**config.mk**
```make
export PLATFORM = asap7
export DESIGN_NAME = servo_frame_scheduler
export DESIGN_NICKNAME = d
export VERILOG_FILES = /design/src/rtl/servo_frame_scheduler.sv
export SDC_FILE = /design/constraint.sdc
export NUM_CORES = 1
export LEC_CHECK = 0
export BUFFER_PORTS_ARGS = -buffer_cell BUFx4_ASAP7_75t_R
export CORE_MARGIN = 2
export CORE_UTILIZATION = 60
export CORNER = BC
export CTS_BUF_LIST = BUFx16f_ASAP7_75t_R
export CTS_CLUSTER_DIAMETER = 10
export DETAILED_ROUTE_END_ITERATION = 12
export GPL_TIMING_DRIVEN = 0
export PLACE_DENSITY = 0.77
export SLEW_MARGIN = 20
export SYNTH_ARGS = -nofsm -noshare
export SYNTH_HDL_FRONTEND = slang
export SYNTH_SLANG_ARGS = --single-unit
```
**constraint.sdc**
```tcl
# times in ps, capacitances in fF
create_clock -name clk -period 340 [get_ports clk]
set_input_delay 0 -clock clk [delete_from_list [all_inputs] [get_ports clk]]
set_output_delay 0 -clock clk [all_outputs]
set_load 1 [all_outputs]
```
**src/rtl/servo_frame_scheduler.sv**
```systemverilog
// ============================================================================
// servo_frame_scheduler
//
// Shares one pulse-width timebase among up to four servo outputs. Framed
// serial commands (start bit, 2-bit channel, 8-bit position, stop bit) are
// received on mbed_pulse and stored in per-channel shadow registers. At every
// frame boundary the shadow registers are copied into the active registers in
// one step, and each active channel then gets one pulse in its own slot.
//
// Ports:
//   clk         system clock, all logic on its rising edge
//   rst         asynchronous active-high reset
//   mbed_pulse  serial command line, idle low
//   servo_pwm   registered servo pulses, one bit per channel
//   frame_start one-clock pulse at the start of each frame
//   rx_busy     high while a command is being received
//   rx_valid    one-clock pulse when a command is accepted
//   rx_err      one-clock pulse when a command is rejected
// ============================================================================
module servo_frame_scheduler #(
    parameter int TICK_DIV    = 50,
    parameter int SLOT_TICKS  = 2500,
    parameter int FRAME_SLOTS = 8,
    parameter int NUM_SERVOS  = 4,
    parameter int BASE_TICKS  = 1000,
    parameter int SCALE_SHIFT = 2,
    parameter int BIT_CLKS    = 1
) (
    input  logic                  clk,
    input  logic                  rst,
    input  logic                  mbed_pulse,
    output logic [NUM_SERVOS-1:0] servo_pwm,
    output logic                  frame_start,
    output logic                  rx_busy,
    output logic                  rx_valid,
    output logic                  rx_err
);

    localparam int TDW = (TICK_DIV > 1) ? $clog2(TICK_DIV) : 1;
    localparam int STW = (SLOT_TICKS > 1) ? $clog2(SLOT_TICKS) : 1;
    localparam int SLW = (FRAME_SLOTS > 1) ? $clog2(FRAME_SLOTS) : 1;
    localparam int BCW = (BIT_CLKS > 1) ? $clog2(BIT_CLKS) : 1;

    localparam logic [TDW-1:0] TICK_LAST      = TDW'(TICK_DIV - 1);
    localparam logic [STW-1:0] SLOT_TICK_LAST = STW'(SLOT_TICKS - 1);
    localparam logic [SLW-1:0] SLOT_LAST      = SLW'(FRAME_SLOTS - 1);
    localparam logic [BCW-1:0] BIT_LAST       = BCW'(BIT_CLKS - 1);
    localparam logic [31:0]    WIDTH_MAX      = 32'(SLOT_TICKS - 1);
    localparam logic [7:0]     POS_RESET      = 8'd128;

    typedef enum logic [1:0] {
        RX_IDLE  = 2'd0,
        RX_SHIFT = 2'd1,
        RX_STOP  = 2'd2
    } rxState_t;

    // Timebase
    logic [TDW-1:0]        r_tickDiv;
    logic [STW-1:0]        r_slotTick;
    logic [SLW-1:0]        r_slot;

    // Position storage and outputs
    logic [7:0]            r_shadow [NUM_SERVOS];
    logic [7:0]            r_active [NUM_SERVOS];
    logic [NUM_SERVOS-1:0] r_pwm;
    logic                  r_frameStart;

    // Receiver
    rxState_t              r_rxState;
    rxState_t              w_rxStateNext;
    logic [BCW-1:0]        r_clkCnt;
    logic [3:0]            r_bitCnt;
    logic [9:0]            r_shift;
    logic                  r_stopBit;
    logic                  r_complete;
    logic                  r_rxBusy;
    logic                  r_rxValid;
    logic                  r_rxErr;

    logic                  w_frameZero;
    logic                  w_slotOffsetZero;
    logic [31:0]           w_width [NUM_SERVOS];
    logic [31:0]           w_rawWidth;
    logic [NUM_SERVOS-1:0] w_pwmNext;
    logic                  w_bitStrobe;
    logic                  w_busyNext;
    logic [1:0]            w_cmdChannel;
    logic [7:0]            w_cmdPos;
    logic                  w_cmdOk;
    logic                  w_accept;
    logic                  w_reject;

    assign w_frameZero      = (r_tickDiv == '0) && (r_slotTick == '0) && (r_slot == '0);
    assign w_slotOffsetZero = (r_tickDiv == '0) && (r_slotTick == '0);
    assign w_bitStrobe      = (r_clkCnt == BIT_LAST);
    assign w_cmdChannel     = r_shift[9:8];
    assign w_cmdPos         = r_shift[7:0];

    // Tick divider, slot tick and slot index form one free-running counter
    // chain; the frame boundary is the point where all three are zero.
    always_ff @(posedge clk or posedge rst) begin
        if (rst) begin
            r_tickDiv  <= '0;
            r_slotTick <= '0;
            r_slot     <= '0;
        end else if (r_tickDiv == TICK_LAST) begin
            r_tickDiv <= '0;
            if (r_slotTick == SLOT_TICK_LAST) begin
                r_slotTick <= '0;
                r_slot     <= (r_slot == SLOT_LAST) ? '0 : r_slot + SLW'(1);
            end else begin
                r_slotTick <= r_slotTick + STW'(1);
            end
        end else begin
            r_tickDiv <= r_tickDiv + TICK_DIV'(0) + TDW'(1);
        end
    end

    // Pulse width per channel, clamped so a pulse always ends inside its slot.
    always_comb begin
        w_rawWidth = '0;
        for (int i = 0; i < NUM_SERVOS; i++) begin
            w_rawWidth = 32'(BASE_TICKS) + (32'(r_active[i]) << SCALE_SHIFT);
            w_width[i] = (w_rawWidth > WIDTH_MAX) ? WIDTH_MAX : w_rawWidth;
        end
    end

    // The pulse register is loaded one clock behind the counter position, so
    // the output is high for slot offsets 1..W*TICK_DIV. In (tick, divider)
    // terms that is "not at offset 0" and "before tick W, or exactly at tick W
    // with divider 0". This avoids any multiply by TICK_DIV.
    always_comb begin
        w_pwmNext = '0;
        for (int i = 0; i < NUM_SERVOS; i++) begin
            if ((r_slot == SLW'(i)) && !w_slotOffsetZero) begin
                if ((32'(r_slotTick) < w_width[i]) ||
                    ((32'(r_slotTick) == w_width[i]) && (r_tickDiv == '0))) begin
                    w_pwmNext[i] = 1'b1;
                end
            end
        end
    end

    // Active positions change only at the frame boundary. A write landing on
    // that same edge reaches the shadow too late and waits for the next frame.
    always_ff @(posedge clk or posedge rst) begin
        if (rst) begin
            r_pwm        <= '0;
            r_frameStart <= 1'b0;
            for (int i = 0; i < NUM_SERVOS; i++) begin
                r_active[i] <= POS_RESET;
            end
        end else begin
            r_pwm        <= w_pwmNext;
            r_frameStart <= w_frameZero;
            if (w_frameZero) begin
                for (int i = 0; i < NUM_SERVOS; i++) begin
                    r_active[i] <= r_shadow[i];
                end
            end
        end
    end

    // Shadow registers take each accepted command; the last write wins.
    always_ff @(posedge clk or posedge rst) begin
        if (rst) begin
            for (int i = 0; i < NUM_SERVOS; i++) begin
                r_shadow[i] <= POS_RESET;
            end
        end else begin
            for (int i = 0; i < NUM_SERVOS; i++) begin
                if (w_accept && (w_cmdChannel == 2'(i))) begin
                    r_shadow[i] <= w_cmdPos;
                end
            end
        end
    end

    // Receiver state register.
    always_ff @(posedge clk or posedge rst) begin
        if (rst) begin
            r_rxState <= RX_IDLE;
        end else begin
            r_rxState <= w_rxStateNext;
        end
    end

    // Receiver next state. STOP returns to IDLE right after sampling the stop
    // bit, so the completion edge is an IDLE cycle and can already take the
    // start bit of a back-to-back command.
    always_comb begin
        w_rxStateNext = r_rxState;
        case (r_rxState)
            RX_IDLE:  if (mbed_pulse) w_rxStateNext = RX_SHIFT;
            RX_SHIFT: if (w_bitStrobe && (r_bitCnt == 4'd9)) w_rxStateNext = RX_STOP;
            RX_STOP:  if (w_bitStrobe) w_rxStateNext = RX_IDLE;
            default:  w_rxStateNext = RX_IDLE;
        endcase
    end

    // Receiver outputs. Busy is held through the stop-bit edge and drops on
    // the completion edge unless a new start bit arrives there.
    always_comb begin
        w_busyNext = (w_rxStateNext != RX_IDLE) || (r_rxState == RX_STOP);
        w_cmdOk    = !r_stopBit && (32'(w_cmdChannel) < 32'(NUM_SERVOS));
        w_accept   = r_complete && w_cmdOk;
        w_reject   = r_complete && !w_cmdOk;
    end

    // Receiver datapath: bit timing, shift register and the completion flag
    // that turns the sampled stop bit into a valid/error pulse one edge later.
    always_ff @(posedge clk or posedge rst) begin
        if (rst) begin
            r_clkCnt   <= '0;
            r_bitCnt   <= '0;
            r_shift    <= '0;
            r_stopBit  <= 1'b0;
            r_complete <= 1'b0;
            r_rxBusy   <= 1'b0;
            r_rxValid  <= 1'b0;
            r_rxErr    <= 1'b0;
        end else begin
            r_complete <= 1'b0;
            r_rxBusy   <= w_busyNext;
            r_rxValid  <= w_accept;
            r_rxErr    <= w_reject;
            case (r_rxState)
                RX_SHIFT: begin
                    if (w_bitStrobe) begin
                        r_clkCnt <= '0;
                        r_shift  <= {r_shift[8:0], mbed_pulse};
                        r_bitCnt <= r_bitCnt + 4'd1;
                    end else begin
                        r_clkCnt <= r_clkCnt + BCW'(1);
                    end
                end
                RX_STOP: begin
                    if (w_bitStrobe) begin
                        r_clkCnt   <= '0;
                        r_stopBit  <= mbed_pulse;
                        r_complete <= 1'b1;
                    end else begin
                        r_clkCnt <= r_clkCnt + BCW'(1);
                    end
                end
                default: begin
                    r_clkCnt <= '0;
                    r_bitCnt <= '0;
                end
            endcase
        end
    end

    assign servo_pwm   = r_pwm;
    assign frame_start = r_frameStart;
    assign rx_busy     = r_rxBusy;
    assign rx_valid    = r_rxValid;
    assign rx_err      = r_rxErr;

endmodule

```
==> key figures, run 1 <==
Outcome
  – Status: finished, final reports clean

Setup path
  – Critical path depth: 8
  – R2R setup slack: 50 ps
  – Slowest stage delay, CP: between 40 and 50 ps
  – WP buf/inv: 3
  – Slowest stage cell, crit path: DFFASRHQNx1
  – Worst Setup Start Kind: flop
  – Worst Setup End Kind: flop
  – CP endpoint: r_active[7]
  – Crit path kind: flop to flop
  – Critical Path RT: ~360 ps
  – Cells along the critical path: BUFx2 -> AND4x1 -> AND5x1 -> AND3x1 -> AND2x2 -> BUFx2 -> BUFx2 -> OA21x2
  – CP arrival: 314 ps
  – Reg2reg path depth: 8
  – CP Max Fanout: 10
  – Crit-path most repeated cell: BUFx2
  – CP top delay family: simple AND/OR/NAND/NOR gates
  – Worst r2r src: r_tickDiv[0]
  – R2R Path End: r_active[7]
  – CP Launch Point: r_tickDiv[0]

Global routing
  – Global-route wire length before repair: 2840 um
  – Routing usage on M4: 0.0189
  – Number of global-route vias before repair: between 5000 and 6000
  – M2 Resource Use GR: 0.167
  – Largest net degree at the start of global routing: between 40 and 50
  – M3 Resource Use GR: 0.173
  – Gr busiest metal: M3
  – Final global-route overflow total: 0
  – Overall routing resource usage: 0.0768

Route
  – Via-to-Cell Ratio: 7.26
  – Starting DRT DRC Count: 203
  – Pre-antenna DRT Iters: 4
  – Drt wl/cell: 1.95 um
  – Final WL: approximately 1700 um
  – Vias: 6342
  – DRC viols: 0
  – Antenna Nets Post-Route: 0

STA
  – Pins Over Slew Limit: 0
  – Hold violation count in the final report: 0
  – Maximum clock rate: 3.45 GHz
  – Final TNS setup: 0 ps
  – Slew HR: 0.718
  – Crit path time final: 290 ps
  – Number of setup violations in the final report: 0
  – Setup Skew: 4.35 ps
  – RSZ-0062 raised after global routing: no
  – Setup ws final: 49.8 ps
  – Tcrit/Tclk final: 0.854
  – Slew of the pin with the lowest slew margin: 90.2 ps

Clock tree
  – TritonCTS Buffers: 9
  – Root buf cell: BUFx16f
  – CTS tree: built
  – Post_cts resized: 0
  – Clk Latency, worst-skew pair: 40 ps
  – Clk buf depth: 2
  – Post-CTS setup buffer count: 0
  – H-Tree Depth: 3
  – CTS sink cnt: 111
  – Clk slew on worst S/H paths: about 12 ps
  – Cts hold-fix bufs: 4

Synth
  – Synth cell count leaders: DFFASRHQNx1 (111), AND2x2 (67), AOI21x1 (64)
  – Top_reg_cell synth: DFFASRHQNx1
  – Simple-gate share of the synthesized area: 0.209
  – Area of the mapped netlist: 94.9 um^2
  – Compound-Gate Fraction of Synth Area: 0.232
  – Avg Cell Area, Syn: 0.148 um^2
  – Register bit count reported by yosys: 111
  – Yosys top cell by area: DFFASRHQNx1
  – Most numerous cell in the Yosys netlist: DFFASRHQNx1
  – Post-synthesis cell type count: 35
  – Xor/xnor share of the synthesized area: 0.0625
  – Post-Syn Instances: 643
  – Top cells by area, synth: DFFASRHQNx1 (44%), AOI21x1 (7.9%), AND2x2 (6.2%)
  – Synth warnings: 1
  – Seq/Total Area, Yosys: 0.444
  – Main combinational cell family by area after synthesis: compound AO/OA/AOI/OAI gates
  – Yosys top cell area share: 0.444
  – Asr flop ratio synth: 1.00
  – Post-synthesis adder-cell area fraction: 0

Power and ir drop
  – Power share of the clock group: 0.382
  – Flop pwr share: 0.451
  – Sw power: 412 uW
  – Total Power: 1.20 mW
  – Power share of the combinational group: 0.168
  – Internal power: 792 uW
  – Sw Share: 0.342
  – Worst VDD drop: 5680 uV
  – PD cells: between 10000 and 15000 mW/mm^2
  – P_leak: roughly 60 nW

Floorplan
  – Core ar.: 152 um^2
  – Die Height: about 17 um
  – Row cnt: 45
  – IO Count: 11
  – Starting Density: 0.626
  – Die width: roughly 17 um
  – DIE AREA: 275 um^2

Finish
  – Share of cells above drive strength 1: 0.325
  – Ant. Diodes: 0
  – Area Overhead vs Synth: 14.2%
  – Nets: 783
  – Final core utilization: 0.715

Placed design
  – Routability cong.: roughly 0.55
  – PortBufs: 10
  – DP Wirelength: approximately 1300 um
  – Pre-CTS setup slack: 56.7 ps

Flow run
  – Reported max-cap violation count: 0

Hold path
  – Hold WC Path Type: input port to flop
==> state kept, by name, indices dropped and copies added, names as in the netlist <==
| register | cells |
|---|---|
| r_complete | 1 |
| r_slot | 3 |
| r_active | 32 |
| r_rxState | 2 |
| r_slotTick | 12 |
| rx_valid | 1 |
| r_bitCnt | 4 |
| r_stopBit | 1 |
| r_shift | 10 |
| frame_start | 1 |
| rx_err | 1 |
| rx_busy | 1 |
| servo_pwm | 4 |
| r_shadow | 32 |
| r_tickDiv | 6 |
==> how the worst min path moves through the flow <==
| stage | from | end | slack (ps) | cells past startpoint |
|---|---|---|---|---|
| 6_report | mbed_pulse | r_rxState[0] | 4 | 4 |
| 5_1_grt | mbed_pulse | r_rxState[0] | 2 | 4 |
| 4_1_cts | mbed_pulse | r_rxState[0] | 3 | 4 |
| 3_5_place_dp | mbed_pulse | r_stopBit | 23 | 2 |
| 3_3_place_gp | mbed_pulse | r_stopBit | 23 | 2 |
| 2_1_floorplan | mbed_pulse | r_stopBit | 5 | 1 |
==> layout by cell type (no fill, tap or decap), types with 4 or more instances in the layout <==
cell	n
XOR2x2	14
AND2x2	67
AND3x1	30
OAI22x1	7
OAI21x1	18
OR2x2	15
XNOR2x2	23
NAND2x1	39
OR3x1	26
AO221x1	4
BUFx2	41
AO22x1	4
INVx1	47
AND4x1	17
AOI21x1	64
BUFx4	10
TIEHIx1	111
BUFx16f	11
AOI22x1	7
OA211x2	22
OA21x2	37
DFFASRHQNx1	111
AO21x1	19
NOR2x1	12
==> kinds of logic after synthesis <==
kind of cell	after synthesis
buffers and inverters	87
AOI/OAI and AO/OA	189
and+or+nand+nor	218
DFF	111
other	1
xor gates and xnor gates	37
==> per-layer routing <==
metal	routed length, um	share of wire	up-vias
M1	-	-	2372
M2	617	0.36	3636
M3	948	0.56	315
M4	127	0.074	19
M5	14	0.0082	0
M6	0	0	0
M7	0	0	-
==> power groups by stage <==
stage / registers, mW / logic, mW / clock network [mW]
2_1_floorplan: 0.531 / 0.178 / 0
3_3_place_gp: 0.550 / 0.191 / 0
3_5_place_dp: 0.550 / 0.200 / 0
4_1_cts: 0.543 / 0.201 / 0.463
5_1_grt: 0.548 / 0.212 / 0.479
6_report: 0.542 / 0.202 / 0.460
==> per-stage QoR <==
step | hold WS [ps] | cells | cell area (um^2)
after floorplan | 4.88 | 753 | 99.7
after detailed placement | 23.3 | 855 | 104
after global placement | 23.1 | 853 | 103
after CTS | 2.65 | 874 | 108
final | 4.23 | 874 | 108
after global routing | 2.23 | 874 | 108
==> layout make-up <==
cell class | count | area (um^2)
Clock inverter | 6 | 1.21
Fill cell | 748 | 43.2
Tap cell | 90 | 2.62
Inverter | 48 | 2.13
Tie cell | 111 | 4.86
Buffer | 39 | 2.93
Multi-Input combinational cell | 444 | 47.7
Clock buffer | 9 | 2.89
Sequential cell | 111 | 42.1
Timing Repair Buffer | 16 | 1.95
==> worst register-to-register path, stage by stage, from the launching register on <==
cell	delay [ps]
DFFASRHQNx1	43
BUFx2	25
AND4x1	25
AND5x1	40
AND3x1	31
AND2x2	21
BUFx2	28
BUFx2	38
OA21x2	23
Note: power is estimated with default switching activity, not from simulation.
==> run 2: changes to the inputs <==
BUFFER_PORTS_ARGS = -buffer_cell BUFx3_ASAP7_75t_R   (was -buffer_cell BUFx4_ASAP7_75t_R)
==> run 2 against run 1 <==
Wire length grew 2.3%. Via count shrank 1.8%. Die area is the same. Global-route usage is essentially flat. Final area is essentially flat. Combinational power grew 2%. Critical path depth is the same. Clock-buffer cell count is the same. Setup slack lost 0.17 ps. Critical path type unchanged.
==> key figures, run 2 (synthesis results as in run 1) <==
STA
  – Slew of the pin with the lowest slew margin: 109 ps
  – Number of setup violations in the final report: 0
  – Crit path time final: 290 ps
  – Pins Over Slew Limit: 0
  – Setup Skew: 5.00 ps
  – Maximum clock rate: 3.44 GHz
  – Hold WS: 1.02 ps
  – Tcrit/Tclk final: 0.854
  – Final TNS setup: 0 ps
  – Hold violation count in the final report: 0
  – Slew HR: 0.659
  – RSZ-0062 raised after global routing: no

Route
  – Drt wl/cell: 1.99 um
  – Final WL: 1750 um
  – M3 WL: 989 um
  – Pre-antenna DRT Iters: 4
  – DRC viols: 0
  – DR WL M4: 106 um
  – Vias: 6226
  – Antenna Nets Post-Route: 0
  – Starting DRT DRC Count: between 100 and 150
  – Via-to-Cell Ratio: ~7.1
  – M2 wire length: 634 um

Floorplan
  – Core ar.: around 150 um^2
  – DIE AREA: about 270 um^2
  – Row cnt: 45
  – Die Height: between 15 and 20 um
  – Die width: between 15 and 20 um
  – Starting Density: 0.626
  – IO Count: 11

Clock tree
  – Clk slew on worst S/H paths: 12 ps
  – TritonCTS Buffers: 9
  – CTS tree: built
  – H-Tree Depth: 3
  – Clk Latency, worst-skew pair: slightly above 40 ps
  – Clk buf depth: 2
  – Post-CTS setup buffer count: 0
  – CTS sink cnt: around 110
  – Root buf cell: BUFx16f

Placed design
  – DP Wirelength: about 1300 um
  – PortBufs: 10
  – Routability cong.: between 0.5 and 0.6
  – Post-DP Area: 104 um^2

Global routing
  – Final global-route overflow total: 0
  – Number of global-route vias before repair: 5735
  – Overall routing resource usage: 0.0767
  – Global-route wire length before repair: 2830 um
  – Largest net degree at the start of global routing: 43

Flow run
  – Reported max-cap violation count: 0

Finish
  – Filler instances: 779
  – Most frequent cells in the layout: DFFASRHQNx1 (111), TIEHIx1 (111), AND2x2 (67), AOI21x1 (64), INVx1 (47)
  – Ant. Diodes: 0
  – Nets: 785
  – Area Overhead vs Synth: 14.3%
  – Design area: 108 um^2
  – Regs by FF count: r_active: 32 flops, r_shadow: 32 flops, r_slotTick: 12 flops
  – Share of cells above drive strength 1: 0.328

Setup path
  – Crit path kind: flop to flop
  – CP Max Fanout: 10
  – Worst Setup End Kind: flop
  – CP arrival: 315 ps
  – Critical Path RT: 364 ps
  – Worst Setup Start Kind: flop

Outcome
  – Status: finished, final reports clean

Power and ir drop
  – P_leak: 59.9 nW
  – PD cells: 11200 mW/mm^2
  – Worst VDD drop: 4820 uV

Hold path
  – Hold WC Path Type: input port to asynchronous set/reset pin
==> run 2: worst paths after layout <==
kind	slack (ps)	to	startpoint	cells past startpoint
worst max-delay path	50	r_active[15]	r_tickDiv[0]	8
worst min-delay path	1	r_active[20]	rst	4
worst max register to register	50	r_active[15]	r_tickDiv[0]	8
worst min register to register	30	r_tickDiv[0]	r_tickDiv[0]	0
max in group asynchronous	227	r_active[31]	rst	6
min in group clk	10	r_stopBit	mbed_pulse	5
==> run 2: repair_timing <==
item,in CTS,in global routing
resized for setup,0,0
hold endpoints to repair,45,0
hold buffers,6,0
==> run 2: final cells by class <==
type	instances	area, um^2	area share
tap	90	2.62	0.0242
timing repair buffer	18	1.95	0.0180
tie	111	4.86	0.0448
inverter	48	2.13	0.0196
buffer	39	2.93	0.0270
multi-input combinational	444	47.7	0.440
clock buffer	9	2.89	0.0266
sequential	111	42.1	0.388
clock inverter	7	1.30	0.0120
==> run 2: routing by layer <==
metal	part of all wire	global-route usage	up-vias
M4	0.061	0.0187	20
M5	0.0092	0.0106	0
M7	0	0	-
M2	0.36	0.162	3576
M1	-	-	2376
M3	0.57	0.176	254
M6	0	0	0
==> run 2: worst max-delay path, cell delays in order (launching register included) <==
cell and delay [ps]:
DFFASRHQNx1 43, BUFx2 25, AND4x1 24, AND5x1 39, AND3x1 29, AND2x2 21
BUFx2 28, BUFx2 36, OA21x2 22
==> run 2: where the power goes <==
| part | switching (mW) | internal, mW |
|---|---|---|
| Sequential | 0.102 | 0.441 |
| Combinational | 0.108 | 0.0974 |
| Clock | 0.214 | 0.258 |
==> run 2: per-stage QoR <==
stage                     power [mW]  instances  utilization  setup slack [ps]
after floorplan                0.709        753            -              42.4
after global placement         0.741        853        0.681             -36.7
after detailed placement       0.751        855        0.685              56.6
after CTS                       1.22        877        0.716              52.0
after global routing            1.25        877        0.716              42.0
final                           1.22        877        0.716              49.6
==> run 3: changes to the inputs <==
REMOVE_ABC_BUFFERS = 1   (was default)
==> run 3 against run 2 <==
Clock-buffer cell count is the same. Final cell count shrank 4.0%. Register-to-register slack lost 13 ps. Critical path type unchanged. Non-clock buffer count shrank 35. Via count shrank 1.5%. Sequential cell count is the same. Maximum frequency shrank 4.2%. Wire length shrank 6.5%. Highest routed layer unchanged. Power shrank 0.54%. Critical path depth shrank 1. Largest cell class unchanged. Largest power group unchanged.
==> key figures, run 3 (synthesis results as in run 1) <==
STA
  – Slew HR: 0.541
  – Number of setup violations in the final report: 0
  – Crit path time final: 303 ps
  – RSZ-0062 raised after global routing: no
  – Setup ws final: 36.8 ps
  – Maximum clock rate: 3.30 GHz
  – Hold WS: 10.3 ps
  – Slew of the pin with the lowest slew margin: approximately 150 ps
  – Setup Skew: 6.03 ps
  – Final TNS setup: 0 ps
  – Pins Over Slew Limit: 0
  – Hold violation count in the final report: 0
  – Tcrit/Tclk final: 0.892

Placed design
  – DP Wirelength: about 1200 um
  – Pre-CTS setup slack: 14.4 ps
  – Placed insts: 816
  – PortBufs: 10
  – Routability cong.: 0.543

Finish
  – Most frequent cells in the layout: DFFASRHQNx1 (111), TIEHIx1 (111), AND2x2 (66), AOI21x1 (64), INVx1 (47)
  – Non-Filler Instances: between 800 and 900
  – Share of cells above drive strength 1: 0.297
  – Area Overhead vs Synth: 11.7%
  – Filler instances: 770
  – Seq. cell area: 42.1 um^2
  – Regs by FF count: r_active: 32 flops, r_shadow: 32 flops, r_slotTick: 12 flops
  – Final core utilization: 0.699
  – Ant. Diodes: 0
  – Multi-input gate area: 47.8 um^2
  – Nets: 750

Route
  – Final WL: approximately 1600 um
  – DRC viols: 0
  – Starting DRT DRC Count: 150
  – Vias: 6131
  – Via-to-Cell Ratio: ~7.3
  – Pre-antenna DRT Iters: 4
  – Drt wl/cell: ~1.9 um
  – Antenna Nets Post-Route: 0

Setup path
  – Worst Setup Start Kind: flop
  – R2R setup slack: 37 ps
  – CP arrival: 330 ps
  – CP Launch Point: r_slotTick[4]
  – Worst Setup End Kind: flop
  – Critical Path RT: 366 ps
  – Worst r2r src: r_slotTick[4]
  – CP Max Fanout: 19
  – Crit path kind: flop to flop

Global routing
  – Largest net degree at the start of global routing: 51
  – Final global-route overflow total: 0
  – Overall routing resource usage: 0.0717
  – Global-route wire length before repair: 2660 um
  – Number of global-route vias before repair: 5432

Flow run
  – Reported max-cap violation count: 0

Floorplan
  – Starting Density: 0.626
  – Core ar.: 152 um^2
  – IO Count: 11
  – Die Height: approximately 17 um
  – DIE AREA: ~270 um^2
  – Row cnt: 45
  – Die width: 16.6 um

Clock tree
  – Clk slew on worst S/H paths: 12 ps
  – Root buf cell: BUFx16f
  – Clk buf depth: 2
  – TritonCTS Buffers: 9
  – Clk Latency, worst-skew pair: 42 ps
  – CTS sink cnt: 111
  – CTS tree: built
  – H-Tree Depth: 3

Power and ir drop
  – P_leak: 56.3 nW
  – PD cells: approximately 11000 mW/mm^2
  – Worst VDD drop: 5490 uV

Hold path
  – Hold WC Path Type: input port to asynchronous set/reset pin

Outcome
  – Status: finished, final reports clean
run 3: where the power goes:
group	total, mW	switching, mW	internal (mW)
logic	0.203	0.105	0.0971
clock network	0.467	0.210	0.258
registers	0.543	0.102	0.441
run 3: area by class of cell:
class                      instances  share of cell area
clock buffer                       9              0.0272
clock inverter                     7              0.0122
inverter                          48              0.0201
multi-input combinational        444               0.451
sequential                       111               0.397
tap                               90              0.0248
tie                              111              0.0458
timing repair buffer              22              0.0219
run 3: final timing paths:
| path | to | cells after the start |
|---|---|---|
| worst max-delay path | servo_pwm[0] | 7 |
| worst min-delay path | servo_pwm[1] | 6 |
| worst max register to register | servo_pwm[0] | 7 |
| worst min register to register | rx_err | 1 |
| max in group asynchronous | r_active[23] | 8 |
| min in group clk | r_shift[0] | 5 |
run 3: layer usage:
| metal | wire (um) | up-vias | global-route usage |
|---|---|---|---|
| M7 | 0 | - | 0 |
| M6 | 0 | 0 | 0 |
| M5 | 16 | 0 | 0.0129 |
| M4 | 125 | 17 | 0.0160 |
| M3 | 898 | 304 | 0.160 |
| M2 | 592 | 3504 | 0.156 |
| M1 | - | 2306 | - |
run 3: critical path: stages (launching register included):
cell,delay [ps]
DFFASRHQNx1,97
INVx1,46
AO21x1,26
AOI221x1,16
AND5x1,32
AND4x1,24
AO211x2,16
OA211x2,20
run 3: through the flow:
step | cell area [um^2] | power, mW
after global routing | 106 | 1.25
after CTS | 106 | 1.22
after detailed placement | 101 | 0.748
after global placement | 100 | 0.739
after floorplan | 96.8 | 0.708
final | 106 | 1.21
run 3: what timing repair did:
action / CTS / global route
setup buffers: 0 / 1
hold endpoints to repair: 29 / 0
endpoints found under the setup margin: 0 / 9
resized for setup: 0 / 1
hold buffers: 9 / 0
